<file path="src/rtl/branch_target_predictor.sv">
// Direct-mapped branch target buffer with per-entry saturating direction counters.
// Registered lookup (read-before-write against same-edge updates), update port, flush and clock enable.
module branch_target_predictor #(
    parameter int ENTRIES = 64,
    parameter int INDEX_W = 6,
    parameter int TAG_W   = 8,
    parameter int ADDR_W  = 32,
    parameter int CNT_W   = 2
) (
    input  logic              w_clk,
    input  logic              w_rst_n,
    input  logic              w_ce,
    input  logic [ADDR_W-1:0] w_lk_pc,
    output logic              r_pred_hit,
    output logic              r_pred_taken,
    output logic [ADDR_W-1:0] r_pred_target,
    input  logic              w_up_valid,
    input  logic [ADDR_W-1:0] w_up_pc,
    input  logic              w_up_taken,
    input  logic [ADDR_W-1:0] w_up_target,
    input  logic              w_flush
);

    localparam logic [CNT_W-1:0] CNT_MAX  = '1;
    localparam logic [CNT_W-1:0] CNT_WEAK = CNT_W'(1) << (CNT_W - 1);

    function automatic logic [CNT_W-1:0] sat_inc(input logic [CNT_W-1:0] c);
        return (c == CNT_MAX) ? c : c + 1'b1;
    endfunction

    function automatic logic [CNT_W-1:0] sat_dec(input logic [CNT_W-1:0] c);
        return (c == '0) ? c : c - 1'b1;
    endfunction

    logic [ENTRIES-1:0] r_valid;
    logic [TAG_W-1:0]   r_tag    [ENTRIES];
    logic [ADDR_W-1:0]  r_target [ENTRIES];
    logic [CNT_W-1:0]   r_cnt    [ENTRIES];

    logic [INDEX_W-1:0] w_lk_idx;
    logic [TAG_W-1:0]   w_lk_tag;
    logic [INDEX_W-1:0] w_up_idx;
    logic [TAG_W-1:0]   w_up_tag;
    logic               w_lk_hit;
    logic               w_up_hit;
    logic               w_up_en;
    logic               w_alloc;
    logic               w_unused;

    assign w_lk_idx = w_lk_pc[INDEX_W+1:2];
    assign w_lk_tag = w_lk_pc[INDEX_W+TAG_W+1:INDEX_W+2];
    assign w_up_idx = w_up_pc[INDEX_W+1:2];
    assign w_up_tag = w_up_pc[INDEX_W+TAG_W+1:INDEX_W+2];

    assign w_lk_hit = r_valid[w_lk_idx] && (r_tag[w_lk_idx] == w_lk_tag);
    assign w_up_hit = r_valid[w_up_idx] && (r_tag[w_up_idx] == w_up_tag);

    // A flush in the same cycle swallows the update entirely.
    assign w_up_en  = w_ce && w_up_valid && !w_flush;
    assign w_alloc  = w_up_en && w_up_taken && !w_up_hit;

    // PC bits outside the index/tag fields are deliberately ignored.
    assign w_unused = &{w_lk_pc, w_up_pc};

    // Stage boundary: valid bits and registered prediction.
    always_ff @(posedge w_clk or negedge w_rst_n) begin
        if (!w_rst_n) begin
            r_valid       <= '0;
            r_pred_hit    <= 1'b0;
            r_pred_taken  <= 1'b0;
            r_pred_target <= '0;
        end else if (w_ce) begin
            r_pred_hit    <= w_lk_hit;
            r_pred_taken  <= w_lk_hit && r_cnt[w_lk_idx][CNT_W-1];
            r_pred_target <= w_lk_hit ? r_target[w_lk_idx] : '0;
            if (w_flush) begin
                r_valid <= '0;
            end else if (w_alloc) begin
                r_valid[w_up_idx] <= 1'b1;
            end
        end
    end

    // Tag/target/counter storage needs no reset: unreachable while invalid.
    always_ff @(posedge w_clk) begin
        if (w_up_en) begin
            if (w_up_hit) begin
                if (w_up_taken) begin
                    r_cnt[w_up_idx]    <= sat_inc(r_cnt[w_up_idx]);
                    r_target[w_up_idx] <= w_up_target;
                end else begin
                    r_cnt[w_up_idx]    <= sat_dec(r_cnt[w_up_idx]);
                end
            end else if (w_up_taken) begin
                r_tag[w_up_idx]    <= w_up_tag;
                r_target[w_up_idx] <= w_up_target;
                r_cnt[w_up_idx]    <= CNT_WEAK;
            end
        end
    end

endmodule

</file>
<file path="config.mk">
export PLATFORM = ihp-sg13g2
export DESIGN_NAME = branch_target_predictor
export DESIGN_NICKNAME = d
export VERILOG_FILES = /design/src/rtl/branch_target_predictor.sv
export SDC_FILE = /design/constraint.sdc
export NUM_CORES = 2
export LEC_CHECK = 0
export BUFFER_PORTS_ARGS = -buffer_cell sg13g2_buf_2
export CAP_MARGIN = 15
export CORE_UTILIZATION = 45
export DETAILED_ROUTE_END_ITERATION = 8
export SKIP_CTS_REPAIR_TIMING = 1
export SYNTH_ARGS = -nofsm -noshare
export SYNTH_HDL_FRONTEND = slang
export SYNTH_SLANG_ARGS = --single-unit
</file>
<file path="constraint.sdc">
create_clock -name w_clk -period 3.09 [get_ports w_clk]
set_input_delay 0.618 -clock w_clk [delete_from_list [all_inputs] [get_ports w_clk]]
set_output_delay 0.618 -clock w_clk [all_outputs]
set_load 0.01 [all_outputs]
</file>
==> flow_metrics.py <==
metrics = {
    "status": {
        "status": "complete, but fails checks",
        "violations": "max-fanout violations, negative setup slack",
    },
    "routing": {
        "drtIter0Drc": 4459,
        "wl_metal2_mm": 295,
        "vias": 82500,
        "post-route-drc-count": 0,
        "drt_wl_total_mm": 572,
        "wl_metal3_mm": 259,
        "routedWlPerCell_um": 45.1,
        "wl_metal4_mm": 17.1,
        "dr.pass1.iters": 5,
        "ant_nets": 0,
        "vias_per_cell": 6.51,
    },
    "pwr": {
        "leakage_uw": 17.3,
        "vdd_drop_max_uv": 12500,
        "power.density_nw_per_um2": 296,
        "p_total_uw": 87600,
    },
    "clocking": {
        "cts_tree": "done",
        "clock_latency_ps": 510,
        "cts_buffer_depth": 4,
        "cts.reportedPaths.clkPinSlew_ps": 20,
        "cts_made_buffers": 418,
        "htreeDepth": 6,
        "cts.sinks": 2786,
        "root_buffer": "buf_16",
    },
    "yosys": {
        "yosys-top-cells-count": "mux2_1 (2,825), dfrbpq_1 (2,786), mux4_1 (913)",
        "syn_area_per_cell_um2": 28.1,
        "synth_top_area_cell": "dfrbpq_1",
        "yosysSeqAreaShare_pct": 56.2,
        "yosys_warnings": 1,
        "synth.area.top_cells": "dfrbpq_1 (56%), mux2_1 (21%), mux4_1 (14%)",
        "yosysTopAreaCellShare_pct": 56.2,
        "ys_ff_latch": 2786,
        "synth_ff_type": "dfrbpq_1",
        "ys_types": 37,
        "yosysMostFrequentCell": "mux2_1",
        "synthesis.area_um2": 243000,
        "synth_cells": 8644,
    },
    "worst_setup_path": {
        "crit_type": "in2reg",
        "endpoint_kind": "flip-flop",
        "cp.required_ps": 3470,
        "cp_max_fo": 8,
        "critPathArrivalTime_ps": 3500,
        "critPathLaunchType": "input port",
        "r2r_slack_ps": 270,
    },
    "final_layout": {
        "drive_above_1_share_pct": 11.3,
        "fill_cells": 25900,
        "nets": 12700,
        "multi_input_area_um2": 95700,
        "final_core_util_pct": 55.3,
        "seq_area_um2": 136000,
        "area_delta_synth_final_pct": 22.0,
    },
    "floorplan": {
        "die_h_um": 769,
        "die_w_um": 769,
        "start_util_pct": 45.3,
        "core.rowCount": 193,
        "io_pins": 136,
        "die_area_um2": 592000,
        "nWellTaps": 0,
        "design.core.area_um2": 535000,
    },
    "placement": {
        "hpwl_mm": 433,
        "port_buffers": 99,
        "gp_congestion": 0.478,
    },
    "global_route": {
        "antenna_found_initial": 22,
        "grt_max_degree": 17,
        "grt_pass1_vias": 88400,
        "grt_usage_pct": 12.0,
        "grt_overflow": 0,
        "grt_first_pass_wirelength_mm": 803,
    },
    "timing": {
        "period_minus_slack_ps": 3130,
        "hold_viol_final": 0,
        "fin_tns_setup_ps": -152,
        "holdWs_ps": 301,
        "setup_viol": 12,
        "slew_viol_final": 0,
        "tightest_slew_ps": 608,
        "setup_ws_ps": -37.1,
        "min_period_over_period_pct": 101,
        "skew_ps": 23.6,
        "relSlewSlack_pct": 75.8,
        "fmax_ghz": 0.320,
        "drv_fanout": 6,
        "grt_setup_unrepaired": "false",
    },
    "job": {
        "maxCapViolCount": 0,
    },
    "min_path": {
        "min_path_type": "reg2reg",
    },
}
-- flip-flops by register name, summed over array words and instances (netlist names) --
register / count
r_target: 2048
r_tag: 512
r_cnt: 128
r_valid: 64
r_pred_target: 32
r_pred_hit: 1
r_pred_taken: 1
-- power breakdown --
group	switching, uW	internal, uW
clock	11300	21300
sequential	368	50100
combinational	2080	2340
-- final timing paths --
kind	startpoint	endpoint	depth (start not counted)
min in group asynchronous	w_rst_n	r_pred_target[23]	1
max in group asynchronous	w_rst_n	r_valid[6]	3
worst min-delay path	r_pred_hit	r_pred_hit	2
worst max register to register	r_tag[7][6]	r_cnt[8][0]	15
worst max-delay path	w_up_pc[4]	r_cnt[8][0]	17
worst min register to register	r_pred_hit	r_pred_hit	2
-- placed cells by master (no fill, tap or decap), drive strengths merged, types with 77 or more instances in the layout --
| master | Yosys | final |
|---|---|---|
| a21oi | 146 | 146 |
| buf | 1051 | 2384 |
| nand2 | 152 | 152 |
| tiehi | 1 | 2688 |
| mux2 | 2825 | 2825 |
| dfrbpq | 2786 | 2786 |
| nor2b | 77 | 77 |
| a22oi | 119 | 119 |
| o21ai | 93 | 93 |
| mux4 | 913 | 913 |
-- through the flow --
stage / instance area [um^2] / instances / setup slack [ps]
2_1_floorplan: 262000 / 11300 / 431
5_1_grt: 296000 / 12700 / 3.72
4_1_cts: 296000 / 12700 / 138
3_3_place_gp: 275000 / 12200 / -583
3_5_place_dp: 275000 / 12200 / -556
6_report: 296000 / 12700 / -37.1
-- worst max-delay path: stages --
cell      delay, ps
buf_2           120
buf_16          110
buf_16           90
nor2_2          100
buf_1           280
a22oi_1         160
o21ai_1         280
a221oi_1        210
and3_1          150
nor4_2          250
buf_1           140
and4_1          260
nor2_1          150
buf_2           130
nor3_1          140
buf_2           130
mux2_1          160
-- cells by family after synthesis --
| kind of cell | after synthesis | synth area share [%] |
|---|---|---|
| buf+inv | 1123 | 4.32 |
| compound gates | 467 | 2.04 |
| other cells | 1 | 0.00299 |
| xor+xnor | 10 | 0.0598 |
| mux | 3738 | 35.5 |
| flops | 2786 | 56.2 |
| simple gates | 519 | 1.86 |
-- per-layer routing --
layer,up-vias,global-route usage [%],part of all wire [%]
Metal5,-,0,0.091
Metal4,30,0.526,3.0
Metal3,1687,19.9,45
Metal2,40000,28.3,52
Metal1,40800,-,-
-- final cells by class --
type                    instances  area share [%]
diodes                         10          0.0184
multi-input cells            4734            32.3
inverters                      72           0.134
clock buffers                 454            6.96
repair buffers               1930            7.88
tie cells                    2688            6.59
flip-flops and latches       2786            46.1
Power figures use the tool's default switching activity.
